File: src/rtl/uart_rx_ctrl_pkg.sv
// Shared constants and FSM encoding for the UART receive controller.
package uart_rx_ctrl_pkg;

  localparam int unsigned DATA_WIDTH   = 8;
  localparam int unsigned CLKS_PER_BIT = 1085;  // 115200 baud at 125 MHz

  typedef enum logic [1:0] {
    StOff      = 2'd0,
    StActive   = 2'd1,
    StStopping = 2'd2
  } state_e;

endpackage

File: src/rtl/uart_rx_ctrl_if.sv
// Receiver-side and consumer-side signals of uart_rx_ctrl.
// slave is the controller's view; master is the surrounding logic's view.
interface uart_rx_ctrl_if
  import uart_rx_ctrl_pkg::*;
#(
  parameter int unsigned DEPTH = 8
);
  localparam int unsigned LW = $clog2(DEPTH) + 1;

  logic                  i_btn;
  logic                  i_rx_d;
  logic [DATA_WIDTH-1:0] i_rx_byte;
  logic                  o_rx_en;
  logic                  o_active;
  logic [DATA_WIDTH-1:0] o_data;
  logic                  o_valid;
  logic                  i_ready;
  logic [LW-1:0]         o_level;
  logic                  o_overrun;

  modport master (
    output i_btn, i_rx_d, i_rx_byte, i_ready,
    input  o_rx_en, o_active, o_data, o_valid, o_level, o_overrun
  );

  modport slave (
    input  i_btn, i_rx_d, i_rx_byte, i_ready,
    output o_rx_en, o_active, o_data, o_valid, o_level, o_overrun
  );

endinterface

File: src/rtl/btn_debounce.sv
// Two-flop synchronizer plus stability counter; emits a one-cycle press pulse
// when the debounced level rises.
module btn_debounce #(
  parameter int unsigned DEBOUNCE_CLKS = 1_250_000
) (
  input  logic sysclk,
  input  logic rst,
  input  logic btn,
  output logic press
);
  localparam int unsigned CW = $clog2(DEBOUNCE_CLKS) + 1;
  localparam logic [CW-1:0] CntLast = CW'(DEBOUNCE_CLKS - 1);

  logic [1:0]    sync_q;
  logic          level_q, level_d;
  logic          press_q, press_d;
  logic [CW-1:0] cnt_q, cnt_d;

  always_comb begin
    level_d = level_q;
    press_d = 1'b0;
    cnt_d   = '0;
    // Any bounce back to the accepted level restarts the count.
    if (sync_q[1] != level_q) begin
      if (cnt_q == CntLast) begin
        level_d = sync_q[1];
        press_d = sync_q[1];
      end else begin
        cnt_d = cnt_q + 1'b1;
      end
    end
  end

  always_ff @(posedge sysclk or posedge rst) begin
    if (rst) begin
      sync_q  <= '0;
      level_q <= 1'b0;
      press_q <= 1'b0;
      cnt_q   <= '0;
    end else begin
      sync_q  <= {sync_q[0], btn};
      level_q <= level_d;
      press_q <= press_d;
      cnt_q   <= cnt_d;
    end
  end

  assign press = press_q;

endmodule

File: src/rtl/uart_rx_ctrl.sv
// Receive-mode sequencer with guarded stop window and byte FIFO.
// Define RX_CTRL_TIMEOUT_EN to auto-stop after TIMEOUT_CLKS idle cycles in ACTIVE.
module uart_rx_ctrl
  import uart_rx_ctrl_pkg::*;
#(
  parameter int unsigned DEPTH         = 8,
  parameter int unsigned DEBOUNCE_CLKS = 1_250_000,
  parameter int unsigned GUARD_CLKS    = CLKS_PER_BIT * 10,
  parameter int unsigned TIMEOUT_CLKS  = 125_000_000
) (
  input logic          sysclk,
  input logic          rst,
  uart_rx_ctrl_if.slave bus
);
  localparam int unsigned AW = $clog2(DEPTH);
  localparam int unsigned GW = $clog2(GUARD_CLKS) + 1;
  localparam logic [GW-1:0] GuardLast = GW'(GUARD_CLKS - 1);

  if (DEPTH < 2 || DEPTH > 64 || (DEPTH & (DEPTH - 1)) != 0 || GUARD_CLKS < 1 ||
      DEBOUNCE_CLKS < 1 || TIMEOUT_CLKS < 2) begin : g_param_check
    $error("uart_rx_ctrl: illegal parameter value");
  end

  state_e                state_q, state_d;
  logic [GW-1:0]         guard_q, guard_d;
  logic                  press, stop_req;
  logic [DATA_WIDTH-1:0] mem_q [DEPTH];
  logic [AW:0]           wr_q, rd_q;
  logic                  overrun_q, overrun_d;
  logic                  empty, full, push_req, push, pop;

  btn_debounce #(
    .DEBOUNCE_CLKS(DEBOUNCE_CLKS)
  ) u_btn (
    .sysclk(sysclk),
    .rst   (rst),
    .btn   (bus.i_btn),
    .press (press)
  );

`ifdef RX_CTRL_TIMEOUT_EN
  localparam int unsigned IW = $clog2(TIMEOUT_CLKS) + 1;
  localparam logic [IW-1:0] IdleLast = IW'(TIMEOUT_CLKS - 1);

  logic [IW-1:0] idle_q, idle_d;
  logic          timeout;

  // Counter is zero on entry to ACTIVE because it is held clear everywhere else.
  always_comb begin
    idle_d = '0;
    if (state_q == StActive && !bus.i_rx_d && !press) idle_d = idle_q + 1'b1;
  end

  assign timeout  = (state_q == StActive) && (idle_q == IdleLast) && !bus.i_rx_d;
  assign stop_req = press | timeout;

  always_ff @(posedge sysclk or posedge rst) begin
    if (rst) idle_q <= '0;
    else     idle_q <= idle_d;
  end
`else
  assign stop_req = press;
`endif

  always_comb begin
    state_d = state_q;
    guard_d = '0;
    unique case (state_q)
      StOff:      if (press) state_d = StActive;
      StActive:   if (stop_req) state_d = StStopping;
      StStopping: begin
        if (press)                     state_d = StActive;
        else if (guard_q == GuardLast) state_d = StOff;
        else                           guard_d = guard_q + 1'b1;
      end
      default:    state_d = StOff;
    endcase
  end

  assign empty    = (wr_q == rd_q);
  assign full     = (wr_q[AW] != rd_q[AW]) && (wr_q[AW-1:0] == rd_q[AW-1:0]);
  assign push_req = bus.i_rx_d && (state_q != StOff);
  assign pop      = !empty && bus.i_ready;
  assign push     = push_req && (!full || pop);

  always_comb begin
    overrun_d = overrun_q;
    if (state_q == StOff && press)   overrun_d = 1'b0;
    else if (push_req && full && !pop) overrun_d = 1'b1;
  end

  always_ff @(posedge sysclk or posedge rst) begin
    if (rst) begin
      state_q   <= StOff;
      guard_q   <= '0;
      wr_q      <= '0;
      rd_q      <= '0;
      overrun_q <= 1'b0;
    end else begin
      state_q   <= state_d;
      guard_q   <= guard_d;
      overrun_q <= overrun_d;
      if (push) wr_q <= wr_q + 1'b1;
      if (pop)  rd_q <= rd_q + 1'b1;
    end
  end

  always_ff @(posedge sysclk) begin
    if (push) mem_q[wr_q[AW-1:0]] <= bus.i_rx_byte;
  end

  assign bus.o_rx_en   = (state_q != StOff);
  assign bus.o_active  = (state_q == StActive);
  assign bus.o_valid   = !empty;
  assign bus.o_data    = empty ? '0 : mem_q[rd_q[AW-1:0]];
  assign bus.o_level   = wr_q - rd_q;
  assign bus.o_overrun = overrun_q;

endmodule

File: src/flat_wrapper.sv
// flat-port wrapper written by rule: the top's interface ports become plain ports
module uart_rx_ctrl_flat import uart_rx_ctrl_pkg::*;
#(
  parameter int unsigned DEPTH         = 8,
  parameter int unsigned DEBOUNCE_CLKS = 1_250_000,
  parameter int unsigned GUARD_CLKS    = CLKS_PER_BIT * 10,
  parameter int unsigned TIMEOUT_CLKS  = 125_000_000
)
  (sysclk, rst, bus_i_btn, bus_i_rx_d, bus_i_rx_byte, bus_i_ready, bus_o_rx_en, bus_o_active, bus_o_data, bus_o_valid, bus_o_level, bus_o_overrun);
  uart_rx_ctrl_if #(.DEPTH(DEPTH)) bus_i ();
  input logic sysclk;
  input logic rst;
  input wire logic [$bits(bus_i.i_btn)-1:0] bus_i_btn;
  input wire logic [$bits(bus_i.i_rx_d)-1:0] bus_i_rx_d;
  input wire logic [$bits(bus_i.i_rx_byte)-1:0] bus_i_rx_byte;
  input wire logic [$bits(bus_i.i_ready)-1:0] bus_i_ready;
  output wire logic [$bits(bus_i.o_rx_en)-1:0] bus_o_rx_en;
  output wire logic [$bits(bus_i.o_active)-1:0] bus_o_active;
  output wire logic [$bits(bus_i.o_data)-1:0] bus_o_data;
  output wire logic [$bits(bus_i.o_valid)-1:0] bus_o_valid;
  output wire logic [$bits(bus_i.o_level)-1:0] bus_o_level;
  output wire logic [$bits(bus_i.o_overrun)-1:0] bus_o_overrun;
  assign bus_i.i_btn = bus_i_btn;
  assign bus_i.i_rx_d = bus_i_rx_d;
  assign bus_i.i_rx_byte = bus_i_rx_byte;
  assign bus_i.i_ready = bus_i_ready;
  assign bus_o_rx_en = bus_i.o_rx_en;
  assign bus_o_active = bus_i.o_active;
  assign bus_o_data = bus_i.o_data;
  assign bus_o_valid = bus_i.o_valid;
  assign bus_o_level = bus_i.o_level;
  assign bus_o_overrun = bus_i.o_overrun;
  uart_rx_ctrl #(.DEPTH(DEPTH), .DEBOUNCE_CLKS(DEBOUNCE_CLKS), .GUARD_CLKS(GUARD_CLKS), .TIMEOUT_CLKS(TIMEOUT_CLKS)) u_core (.sysclk(sysclk), .rst(rst), .bus(bus_i));
endmodule
File: config.mk
export PLATFORM = ihp-sg13g2
export DESIGN_NAME = uart_rx_ctrl_flat
export DESIGN_NICKNAME = d
export VERILOG_FILES = /design/src/rtl/uart_rx_ctrl_pkg.sv /design/src/rtl/uart_rx_ctrl_if.sv /design/src/rtl/btn_debounce.sv /design/src/rtl/uart_rx_ctrl.sv /design/src/flat_wrapper.sv
export SDC_FILE = /design/constraint.sdc
export NUM_CORES = 1
export LEC_CHECK = 0
export BUFFER_PORTS_ARGS = -buffer_cell sg13g2_buf_2
export CORE_MARGIN = 17
export CORE_UTILIZATION = 60
export CTS_CLUSTER_DIAMETER = 120
export DETAILED_ROUTE_END_ITERATION = 10
export PLACE_DENSITY = 0.8
export SYNTH_ARGS = -nofsm -noshare
export SYNTH_HDL_FRONTEND = slang
export SYNTH_SLANG_ARGS = --single-unit
File: constraint.sdc
create_clock -name sysclk -period 3 [get_ports sysclk]
set_clock_uncertainty 0.2 [all_clocks]
set_input_delay 0.3 -clock sysclk [delete_from_list [all_inputs] [get_ports sysclk]]
set_output_delay 0.3 -clock sysclk [all_outputs]
set_load 0.02 [all_outputs]
; Yosys cells after proc, flatten, opt, wreduce, memory -nomap -nowiden
; Memory sizes are Yosys's and may differ from the RTL's.
; Cells that the tools add are included.
[classes]
n_mux = 17
eq_ne = 11
n_reduce_logical = 16
n_addsub = 5
[ops]
columns = operator, n
row1 = 15-bit 2-to-1 mux, 3
row2 = 22-bit 2-to-1 mux, 2
row3 = 22-bit by 1-bit adder with 22-bit output (second input constant), 1
row4 = 22-bit by 21-bit equality test with 1-bit output (second input constant), 1
row5 = 15-bit by 1-bit adder with 15-bit output (second input constant), 1
row6 = 15-bit by 14-bit equality test with 1-bit output (second input constant), 1
row7 = 4-bit by 1-bit adder with 4-bit output (second input constant), 2
row8 = 2-bit 2-to-1 mux, 4
row9 = 8-bit 2-to-1 mux, 1
row10 = 1-bit logical AND, 7
row11 = 1-bit 2-to-1 mux, 6
row12 = 2-bit one-hot mux with 3 select lines, 1
row13 = 4-bit equality test, 1
row14 = 2-bit nonzero test, 2
row15 = 4-bit subtractor, 1
row16 = 3-bit equality test, 1
row17 = 1-bit logical NOT, 3
row18 = 3-bit by 2-bit inequality test with 1-bit output (second input constant), 1
row19 = 3-bit AND reduction, 1
row20 = 2-bit by 1-bit equality test with 1-bit output (second input constant), 1
row21 = 2-bit equality test (second input constant), 1
row22 = 2-bit logical NOT, 1
row23 = 1-bit inequality test, 2
row24 = 2-bit by 1-bit inequality test with 1-bit output (second input constant), 1
row25 = other kinds (3), 3
[totals]
ram_bits = 64
n_memories = 1
out_inout_bits = 16
register_bits = 52
[memory_table]
columns = memory, depth, width, rd, rd_ports_with_merged_regs, wr, line
row1 = u_core.mem_q, 8, 8, 1, 0, 1, uart_rx_ctrl.sv:27  ; logic [DATA_WIDTH-1:0] mem_q [DEPTH];

; Longest topological paths before layout
; Gate-level depths: netlist of the first run.
[logic_depth]
ltp_word = 7
depth_mapped = 8
ltp_nobuf = 6

; Cells and area by module
; A second synthesis of the first run with hierarchy kept.
[hier_totals]
hier_cells = 726
area_unflattened_um2 = 11802.7
[by_module_without_submodules]
columns = module, cells_each, instances, area_per_inst_um2, seq_area_each_um2
row1 = uart_rx_ctrl, 593, 1, 9391.3, 4409.0
row2 = btn_debounce, 133, 1, 2411.3, 1273.7

; Worst setup path after synthesis of the first run
; OpenSTA, ideal clock, no wires.
[synth_path]
kind = reg-to-reg
start = register u_core.wr_q[2]
end = memory u_core.mem_q[6][0]
setup_ns = 0.123
period_less_slack_ns = 1.468
arrival_time_ns = 1.145
path_stages_with_launch = 9
t_required_ns = 2.677
path_buffers = 3
setup_slack_ns = 1.532
path_cell_list = dfrbpq_1 > buf_16 > xnor2_1 > and3_1 > a21o_2 > buf_8 > nor4_2 > buf_8 > mux2_2
[synth_via]
elab_chain_len = 7
word_cells_on_any_way = 10
classes_between = eq/ne (2) / mux (2) / reduce/logical (6)
[synth_lines]
columns = item, line
row1 = from (decl), uart_rx_ctrl.sv:28  ; logic [AW:0] wr_q, rd_q;
row2 = from (signal assigned), uart_rx_ctrl.sv:103  ; if (push) wr_q <= wr_q + 1'b1;
row3 = 4-bit equality test / 3-bit equality test (equally long branches), "uart_rx_ctrl.sv:80, uart_rx_ctrl.sv:81"
row4 = 1-bit logical NOT / 1-bit logical AND (equally long branches), "uart_rx_ctrl.sv:83, uart_rx_ctrl.sv:81"
row5 = 1-bit logical AND / 1-bit logical NOT (equally long branches), "uart_rx_ctrl.sv:83, uart_rx_ctrl.sv:84"
row6 = 1-bit logical OR, uart_rx_ctrl.sv:84  ; assign push = push_req && (!full || pop);
row7 = 1-bit logical AND, uart_rx_ctrl.sv:84
row8 = 1-bit 2-to-1 mux, uart_rx_ctrl.sv:109  ; if (push) mem_q[wr_q[AW-1:0]] <= bus.i_rx_byte;
row9 = 1-bit 2-to-1 mux (implied by the code), uart_rx_ctrl.sv:109
row10 = to (decl), uart_rx_ctrl.sv:27
; Several ways; a longest one is shown, not always the timed one.

; Worst setup path after layout of the first run
[layout_path]
start = register u_core.rd_q[0]
end = output port bus_o_data[3]
[layout_via]
elab_chain_len = 2
word_cells_on_any_way = 3
classes_between = eq/ne (1) / mux (1) / memory (1)
[layout_lines]
columns = item, line
row1 = from (decl), uart_rx_ctrl.sv:28
row2 = from (signal assigned), uart_rx_ctrl.sv:104  ; if (pop) rd_q <= rd_q + 1'b1;
row3 = memory read 8 x 8 bit / 4-bit equality test (equally long branches), n/a
row4 = 8-bit 2-to-1 mux *, uart_rx_ctrl.sv:115  ; assign bus.o_data = empty ? '0 : mem_q[rd_q[AW-1:0]];
row5 = to (decl), flat_wrapper.sv:19  ; output wire logic [$bits(bus_i.o_data)-1:0] bus_o_data;
; Every way passes the cells marked *; elsewhere a longest branch is shown, timed or not.

==> run_results.csv, run 1 <==
group,metric,value,unit
global_route,grt_pass1_vias,3931,
global_route,use_metal2,21.1,%
setup_path,reg2reg_depth,6,
die,ios,29,
clock_network,cts-root-buf,"buf_4",
setup_path,endpoint_kind,"primary output",
timing,max_freq,0.377,GHz
synth,ys_seq_elements,116,
die,die_w,165,µm
finish,fin_nets,622,
global_route,grt_usage,8.28,%
synth,synth_top_cell_area_share,55.2,%
global_route,grt_remaining_overflow,0,
timing,grt_setup_unrepaired,"no",
synth,ys_types,35,
drt,post_drt_wl_per_cell,25.1,µm
timing,hold_violations,0,
finish,synthToLayoutAreaGrowth,14.9,%
status,outcome,"complete, but fails checks",
drt,drc_errors,0,
clock_network,cts_tree,"done",
clock_network,cts_resized,0,
clock_network,clk_pin_slew,0.03,ns
power_and_ir_drop,peakVddDrop,0.00349,V
power_and_ir_drop,p_leak,385,nW
setup_path,path_max_fanout,8,
min_path,min_from,"u_core.u_btn.sync_q[0]",
global_route,antenna_found_initial,0,
die,core_area,16800,µm²
timing,worst_pin_slew,0.624,ns
place,place_ws,0.785,ns
clock_network,cts_buffers,49,
place,gp_congestion,0.471,
min_path,holdPathStages,0,
drt,vias,3625,
place,io_buffers,28,
setup_path,start_kind,"register",
setup_path,rrSetupSlack,0.81,ns
synth,yosysTopAreaCell,"dfrbpq_1",
die,rows,34,
clock_network,clock_latency,0.43,ns
synth,yosys.area_share.simple,13.2,%
status,violations,"max-fanout violations",
global_route,grt_max_degree,17,
synth,yosys-top-cells-area,"dfrbpq_1 55%, mux2_1 9.9%, mux4_1 5.9%",
synth,yosys_warnings,1,
global_route,grt_pass1_wl,25400,µm
drt,drtIter0Drc,136,
setup_path,cp.arrival,2.15,ns
global_route,grt_use_metal4,0.220,%
place,place_hpwl,10800,µm
synth,synth-compound-area-share,1.57,%
synth,ys_seq_area_share,55.2,%
synth,synth_area,10300,µm²
timing,min_period_over_period,88.5,%
setup_path,crit_type,"register to primary output",
timing,finalSetupViolCount,0,
timing,finalWorstSetupSlack,0.345,ns
synth,synth_cells,467,
synth,syn_avg_cell_area,22.0,µm²
run,maxCapViolCount,0,
timing,final_max_slew_viol_count,0,
setup_path,r2r_start,"u_core.rd_q[0]",
synth,synth_mux_area_share,17.3,%
drt,viasPerCell,5.86,
clock_network,cts_max_path_buffers,3,
drt,ant_nets,0,
setup_path,required,2.50,ns
die,tap_cells,0,
synth,synth-xor-area-share,6.91,%
synth,synth_comb_area_leader,"multiplexers",
die,die_h,165,µm
power_and_ir_drop,finalPower,3.41,mW
setup_path,r2r-end,"u_core.mem_q[6][3]",
timing,tns,0,ns
clock_network,htreeDepth,5,
timing,fanout_violations,1,
power_and_ir_drop,p_per_area,288,nW/µm²
global_route,metal3_usage,12.8,%
min_path,min_to,"u_core.u_btn.sync_q[1]",
timing,layout_min_cycle_time,2.65,ns
min_path,hp-class,"register to register",
drt,wl,15500,µm
finish,drive_above_1_share,15.7,%
finish,diodes,0,
clock_network,cts_sinks,116,
die,initial_core_util,61.3,%
timing,max_slew_margin,75.1,%
drt,drt-pass1-iter-count,4,
die,dieArea,27200,µm²
global_route,busiest_layer,"Metal2",
synth_stat cells:
cell and instances:
a21o_2 1, a21oi_1 10, a22oi_1 1, and2_1 1
and3_1 2, and4_1 1, buf_1 19, buf_16 1
buf_2 6, buf_4 1, buf_8 10, dfrbpq_1 116
inv_1 19, mux2_1 56, mux2_2 8, mux4_1 16
nand2_1 26, nand2_2 1, nand2b_1 4, nand3_1 7
nand3b_1 1, nand4_1 14, nor2_1 52, nor2_2 1
nor2b_1 12, nor3_1 7, nor3_2 5, nor4_1 8
nor4_2 3, o21ai_1 5, or4_1 2, or4_2 1
tiehi 1, xnor2_1 28, xor2_1 21
critical path: stages, from the launching register on:
cell and delay [ns]:
dfrbpq_1 0.39, buf_1 0.31, buf_1 0.39, mux4_1 0.32, nor2b_1 0.08, a21oi_1 0.07, nor2_1 0.04, buf_2 0.11
how the worst max path moves through the flow:
stage / slack [ns] / cells past startpoint / start / endpoint
CTS: 0.32 / 7 / u_core.rd_q[0] / bus_o_data[3]
finish: 0.35 / 7 / u_core.rd_q[0] / bus_o_data[3]
floorplan: 1.38 / 1 / rst / u_core.bus.o_overrun
global placement: 0.81 / 7 / u_core.rd_q[0] / bus_o_data[7]
global route: 0.21 / 7 / u_core.rd_q[0] / bus_o_data[3]
detailed placement: 0.79 / 7 / u_core.rd_q[0] / bus_o_data[3]
metal layers:
| metal | share of wire, % | routed length (µm) |
|---|---|---|
| Metal5 | 0 | 0 |
| Metal2 | 56 | 8670 |
| Metal4 | 1.4 | 215 |
| Metal3 | 43 | 6630 |
cells by family after synthesis:
family          count (synthesis)
simple gates                  148
flops                         116
mux                            80
buf+inv                        56
xor+xnor                       49
compound gates                 17
other cells                     1
flip-flops by register name, summed over array words and instances, names as in the netlist:
| register | flops |
|---|---|
| u_core.mem_q | 64 |
| u_core.u_btn.cnt_q | 22 |
| u_core.guard_q | 15 |
| u_core.rd_q | 4 |
| u_core.wr_q | 4 |
| u_core.state_q | 2 |
| u_core.u_btn.sync_q | 2 |
| u_core.bus.o_overrun | 1 |
| u_core.u_btn.level_q | 1 |
| u_core.u_btn.press | 1 |
where the power goes:
group	switching [mW]	internal, mW	total (mW)
logic	0.0324	0.0163	0.0488
clock network	0.464	0.802	1.27
registers	0.00253	2.09	2.09
final cells by class:
type / count / area, µm²
Clock buffer: 49 / 856
Clock inverter: 12 / 65.3
Fill cell: 714 / 4960
Multi-Input combinational cell: 294 / 4010
Sequential cell: 116 / 5680
Tie cell: 64 / 464
Timing Repair Buffer: 65 / 640
Inverter: 19 / 103
stage by stage:
step,area [µm²],utilization (%),std cells,hold WS (ns)
final,11800,70.5,619,0.00160
after global routing,11800,70.5,619,0.0110
after CTS,11800,70.5,619,0.00184
after detailed placement,10700,63.7,545,-0.0146
after global placement,10700,63.7,545,-0.00878
after floorplan,10800,-,530,-0.0164
placed cells by master, fill, tap and decap left out, types with 4 or more instances in the layout:
cell,netlist,layout
a21oi_1,10,10
buf_1,19,24
buf_2,6,28
buf_4,1,33
buf_8,10,16
dfrbpq_1,116,116
dlygate4sd3_1,0,13
inv_1,19,31
mux2_1,56,56
mux2_2,8,8
mux4_1,16,16
nand2_1,26,26
nand2b_1,4,4
nand3_1,7,7
nand4_1,14,14
nor2_1,52,52
nor2b_1,12,12
nor3_1,7,7
nor3_2,5,5
nor4_1,8,8
o21ai_1,5,5
tiehi,1,64
xnor2_1,28,28
xor2_1,21,21
timing repair:
action | 4_1_cts | 5_1_grt
setup buffers | 0 | 0
endpoints found under the hold margin | 74 | 0
hold buffers | 13 | 0
No activity file was read; power rests on OpenSTA's default activity.
==> run 2, diff against run 1 <==
--- a/config.mk
+++ b/config.mk
@@ -10,7 +10,9 @@
 export CORE_UTILIZATION = 60
 export CTS_CLUSTER_DIAMETER = 120
 export DETAILED_ROUTE_END_ITERATION = 10
+export HOLD_SLACK_MARGIN = 0.02
 export PLACE_DENSITY = 0.8
+export SKIP_CTS_REPAIR_TIMING = 1
 export SYNTH_ARGS = -nofsm -noshare
 export SYNTH_HDL_FRONTEND = slang
 export SYNTH_SLANG_ARGS = --single-unit
==> run 2 against run 1 <==
Net effect: the flow still finishes with violations (max-fanout violations); maximum frequency down 0.16%; first-iteration DRC count up 2.2%; setup slack worse by 0.0042 ns; register-to-register slack about the same; clock power about the same; combinational power up 2%.
==> run_results.csv, run 2 (synthesized netlist as in run 1, its figures left out) <==
group,metric,value,unit
clock_network,clock_latency,0.43,ns
global_route,grt_max_degree,17,
power_and_ir_drop,p_leak,384,nW
finish,design_area,11800,µm²
timing,max_freq,0.376,GHz
die,die_h,165,µm
die,dieArea,27200,µm²
global_route,grt_remaining_overflow,0,
timing,finalSetupViolCount,0,
drt,wl_metal4,279,µm
clock_network,cts-root-buf,"buf_4",
timing,final_max_slew_viol_count,0,
setup_path,cp-startpoint,"u_core.rd_q[0]",
drt,wl_metal2,8610,µm
timing,max_slew_margin,75.1,%
global_route,grt_pass1_vias,3879,
finish,drive_above_1_share,15.6,%
clock_network,cts_tree,"done",
timing,holdWs,0.0884,ns
die,die_w,165,µm
timing,worst_pin_slew,0.623,ns
drt,ant_nets,0,
finish,synthToLayoutAreaGrowth,15.0,%
min_path,hp-class,"register to register",
setup_path,crit_path_end,"bus_o_data[3]",
drt,drt-pass1-iter-count,4,
drt,vias,3641,
setup_path,required,2.50,ns
finish,fin_nets,623,
setup_path,endpoint_kind,"primary output",
min_path,holdPathStages,1,
place,io_buffers,28,
clock_network,clk_pin_slew,0.04,ns
drt,post_drt_wl_per_cell,25.0,µm
drt,dr_wl_metal3,6630,µm
die,initial_core_util,61.3,%
clock_network,cts_sinks,116,
global_route,antenna_found_initial,0,
power_and_ir_drop,p_int,2.91,mW
setup_path,rrSetupSlack,0.81,ns
setup_path,path_max_fanout,8,
place,gp_congestion,0.471,
finish,largest_reg_flops,64,
run,maxCapViolCount,0,
global_route,grt_usage,8.20,%
place,dpl-instance-area,10700,µm²
timing,layout_min_cycle_time,2.66,ns
finish,final_cell_mix,"116 x dfrbpq_1, 64 x tiehi, 56 x mux2_1",
die,tap_cells,0,
power_and_ir_drop,p_clk_share,37.1,%
clock_network,htreeDepth,5,
setup_path,reg2reg_depth,6,
timing,tns,0,ns
finish,final_common_cell,"dfrbpq_1",
power_and_ir_drop,p_comb_share,1.5,%
clock_network,cts_buffers,49,
power_and_ir_drop,p_sw,0.498,mW
clock_network,cts_max_path_buffers,3,
global_route,grt_pass1_wl,25100,µm
finish,diodes,0,
drt,drc_errors,0,
drt,drtIter0Drc,139,
setup_path,start_kind,"register",
status,violations,"max-fanout violations",
setup_path,r2r-end,"u_core.mem_q[6][3]",
drt,wl,15500,µm
timing,min_period_over_period,88.6,%
timing,grt_setup_unrepaired,"no",
power_and_ir_drop,p_per_area,288,nW/µm²
die,ios,29,
finish,num-fill-cells,714,
drt,viasPerCell,5.87,
setup_path,cp.arrival,2.16,ns
setup_path,crit_type,"register to primary output",
timing,hold_violations,0,
die,rows,34,
power_and_ir_drop,seq_power_share,61.5,%
die,core_area,16800,µm²
power_and_ir_drop,swShare,14.6,%
setup_path,r2r_start,"u_core.rd_q[0]",
timing,fanout_violations,1,
power_and_ir_drop,peakVddDrop,0.00349,V
status,outcome,"complete, but fails checks",
place,place_hpwl,10800,µm
-- run 2: changes by cell type in the layout (fill, tap and decap cells not counted), sizes merged --
| cell | change |
|---|---|
| dlygate4sd3 | +1 |
-- run 2: worst max-delay path: stages, from the launching register on --
cell and delay, ns:
dfrbpq_1 0.39, buf_1 0.32, buf_1 0.39, mux4_1 0.32, nor2b_1 0.08, a21oi_1 0.07, nor2_1 0.04, buf_2 0.11
-- run 2: worst min-delay path by stage --
stage | startpoint | end | slack, ns
floorplan | u_core.u_btn.sync_q[0] | u_core.u_btn.sync_q[1] | -0.02
global placement | u_core.u_btn.sync_q[0] | u_core.u_btn.sync_q[1] | -0.009
detailed placement | u_core.u_btn.sync_q[0] | u_core.u_btn.sync_q[1] | -0.01
CTS | bus_i_btn | u_core.u_btn.sync_q[0] | -0.24
global route | u_core.rd_q[3] | u_core.rd_q[3] | 0.10
finish | u_core.wr_q[3] | u_core.wr_q[3] | 0.09
-- run 2: through the flow --
step | cells | utilization [%] | setup slack, ns | power [mW]
6_report | 620 | 70.6 | 0.341 | 3.41
5_1_grt | 620 | 70.6 | 0.212 | 3.52
4_1_cts | 606 | 69.2 | 0.324 | 3.41
3_5_place_dp | 545 | 63.7 | 0.785 | 2.15
3_3_place_gp | 545 | 63.7 | 0.813 | 2.15
2_1_floorplan | 530 | - | 1.38 | 2.14
-- run 2: per-layer routing --
metal	vias to the layer above	track usage (%)	share of wire, %
Metal5	-	0	0
Metal3	42	12.8	43
Metal1	1938	-	-
Metal2	1661	20.7	55
Metal4	0	0.220	1.8
-- run 2: power by group through the flow --
stage,clock network (mW),logic [mW],registers (mW)
global placement,0,0.0366,2.12
global route,1.37,0.0562,2.09
CTS,1.28,0.0379,2.09
finish,1.26,0.0496,2.09
floorplan,0,0.0256,2.12
detailed placement,0,0.0378,2.12
-- run 2: area by class of cell --
cell class / instances / area (µm²) / area share (%)
Clock buffer: 49 / 856 / 7.23
Clock inverter: 12 / 65.3 / 0.552
Inverter: 19 / 103 / 0.873
Multi-Input combinational cell: 294 / 4010 / 33.9
Sequential cell: 116 / 5680 / 48.0
Tie cell: 64 / 464 / 3.92
Timing Repair Buffer: 66 / 657 / 5.55
==> run 3, diff against run 2 <==
--- a/config.mk
+++ b/config.mk
@@ -8,6 +8,7 @@
 export BUFFER_PORTS_ARGS = -buffer_cell sg13g2_buf_2
 export CORE_MARGIN = 17
 export CORE_UTILIZATION = 60
+export CTS_BUF_LIST = sg13g2_buf_2
 export CTS_CLUSTER_DIAMETER = 120
 export DETAILED_ROUTE_END_ITERATION = 10
 export HOLD_SLACK_MARGIN = 0.02
==> run 3 against run 2 <==
Net effect: core utilization decreased by 2.5 points; global-route usage fell by 0.059 points; register-to-register slack got worse by 0.04 ns; sequential power barely moved; the run still ends with max-fanout violations unresolved; final cell count is the same; largest cell class unchanged; cell area down 3.5%.
==> run_results.csv, run 3 (synthesized netlist as in run 1, its figures left out) <==
group,metric,value,unit
power_and_ir_drop,peakVddDrop,0.00209,V
die,die_w,165,µm
drt,wl,15600,µm
setup_path,cp_slowest_cell,"dfrbpq_1",
finish,fin_nets,623,
timing,grt_setup_unrepaired,"no",
drt,drt-pass1-iter-count,4,
place,gp_congestion,0.471,
timing,max_freq,0.377,GHz
setup_path,path_max_fanout,8,
finish,fin_cells,620,
setup_path,r2r-end,"u_core.mem_q[6][5]",
timing,final_max_slew_viol_count,0,
setup_path,r2r_start,"u_core.rd_q[0]",
global_route,grt_usage,8.14,%
setup_path,crit_type,"register to primary output",
finish,final_common_cell,"dfrbpq_1",
timing,worst_pin_slew,0.648,ns
finish,finish.utilization,68.1,%
global_route,grt_pass1_wl,25100,µm
clock_network,cts-root-buf,"buf_2",
power_and_ir_drop,finalPower,2.88,mW
timing,finalSetupViolCount,0,
power_and_ir_drop,p_leak,396,nW
global_route,antenna_found_initial,0,
global_route,grt_remaining_overflow,0,
place,dpl-instance-area,10700,µm²
setup_path,start_kind,"register",
clock_network,cts_buffers,49,
clock_network,cts_max_path_buffers,3,
setup_path,cp-startpoint,"u_core.rd_q[0]",
power_and_ir_drop,p_per_area,252,nW/µm²
finish,final_cell_mix,"116 x dfrbpq_1, 77 x buf_2, 64 x tiehi",
setup_path,required,2.50,ns
place,place_hpwl,10800,µm
finish,synthToLayoutAreaGrowth,11.0,%
drt,vias,3629,
clock_network,htreeDepth,5,
setup_path,crit_path_end,"bus_o_data[3]",
timing,min_period_over_period,88.5,%
setup_path,rrSetupSlack,0.77,ns
die,ios,29,
die,dieArea,27200,µm²
run,maxCapViolCount,0,
clock_network,cts_tree,"done",
die,core_area,16800,µm²
setup_path,critical_path.cell_chain,"buf_1 > buf_1 > mux4_1 > nor2b_1 > a21oi_1 > nor2_1 > buf_2",
clock_network,clock_latency,0.40,ns
timing,layout_min_cycle_time,2.65,ns
place,post-place-cells,545,
setup_path,cp_common_cell,"buf_1",
die,rows,34,
status,violations,"max-fanout violations",
finish,diodes,0,
clock_network,clk_pin_slew,0.05,ns
die,initial_core_util,61.3,%
timing,hold_violations,0,
timing,fanout_violations,1,
setup_path,cp.arrival,2.15,ns
timing,finalWorstSetupSlack,0.346,ns
drt,drc_errors,0,
timing,tns,0,ns
drt,drtIter0Drc,127,
drt,ant_nets,0,
min_path,hp-class,"register to register",
place,io_buffers,28,
place,place_ws,0.785,ns
setup_path,endpoint_kind,"primary output",
die,die_h,165,µm
timing,holdWs,0.0889,ns
global_route,grt_pass1_vias,3894,
finish,drive_above_1_share,15.6,%
drt,viasPerCell,5.85,
finish,design_area,11400,µm²
status,outcome,"complete, but fails checks",
setup_path,critPathMaxStageDelay,0.40,ns
setup_path,reg2reg_depth,6,
die,tap_cells,0,
clock_network,cts_sinks,116,
finish,largest_reg_flops,64,
drt,post_drt_wl_per_cell,25.1,µm
timing,max_slew_margin,74.1,%
global_route,grt_max_degree,17,
==> run 3: cell types whose count changed in the layout (fill, tap and decap cells not counted) <==
cell and delta:
buf_2 +49, buf_4 -33, buf_8 -16
==> run 3: worst min path at each step <==
stage / from / end / slack, ns / depth (start not counted)
final: u_core.wr_q[3] / u_core.wr_q[3] / 0.09 / 1
after floorplan: u_core.u_btn.sync_q[0] / u_core.u_btn.sync_q[1] / -0.02 / 0
after global placement: u_core.u_btn.sync_q[0] / u_core.u_btn.sync_q[1] / -0.009 / 0
after detailed placement: u_core.u_btn.sync_q[0] / u_core.u_btn.sync_q[1] / -0.01 / 0
after global routing: u_core.rd_q[3] / u_core.rd_q[3] / 0.10 / 1
after CTS: bus_i_btn / u_core.u_btn.sync_q[0] / -0.23 / 1
==> run 3: cell type report <==
| cell class | instances | area (µm²) |
|---|---|---|
| tie cells | 64 | 464 |
| repair buffers | 66 | 657 |
| clock buffers | 49 | 445 |
| fillers | 744 | 5350 |
| flip-flops and latches | 116 | 5680 |
| multi-input cells | 294 | 4010 |
| clock inverters | 12 | 65.3 |
| inverters | 19 | 103 |
==> run 3: power breakdown <==
group	switching [mW]	internal [mW]	total (mW)
Combinational	0.0326	0.0170	0.0497
Sequential	0.00262	2.08	2.09
Clock	0.408	0.331	0.740
Total	0.444	2.43	2.88
==> run 3: layer usage <==
layer / GRT usage, % / wire length (µm)
Metal5: 0 / 4
Metal4: 0.203 / 226
Metal3: 12.7 / 6650
Metal2: 20.6 / 8680
==> run 3: critical path, delay by kind of cell, from the launching register on <==
| family | cells | cell delay [ns] |
|---|---|---|
| buffers and inverters | 3 | 0.83 |
| DFF | 1 | 0.40 |
| muxes | 1 | 0.32 |
| and+or+nand+nor | 2 | 0.12 |
| AOI/OAI and AO/OA | 1 | 0.07 |
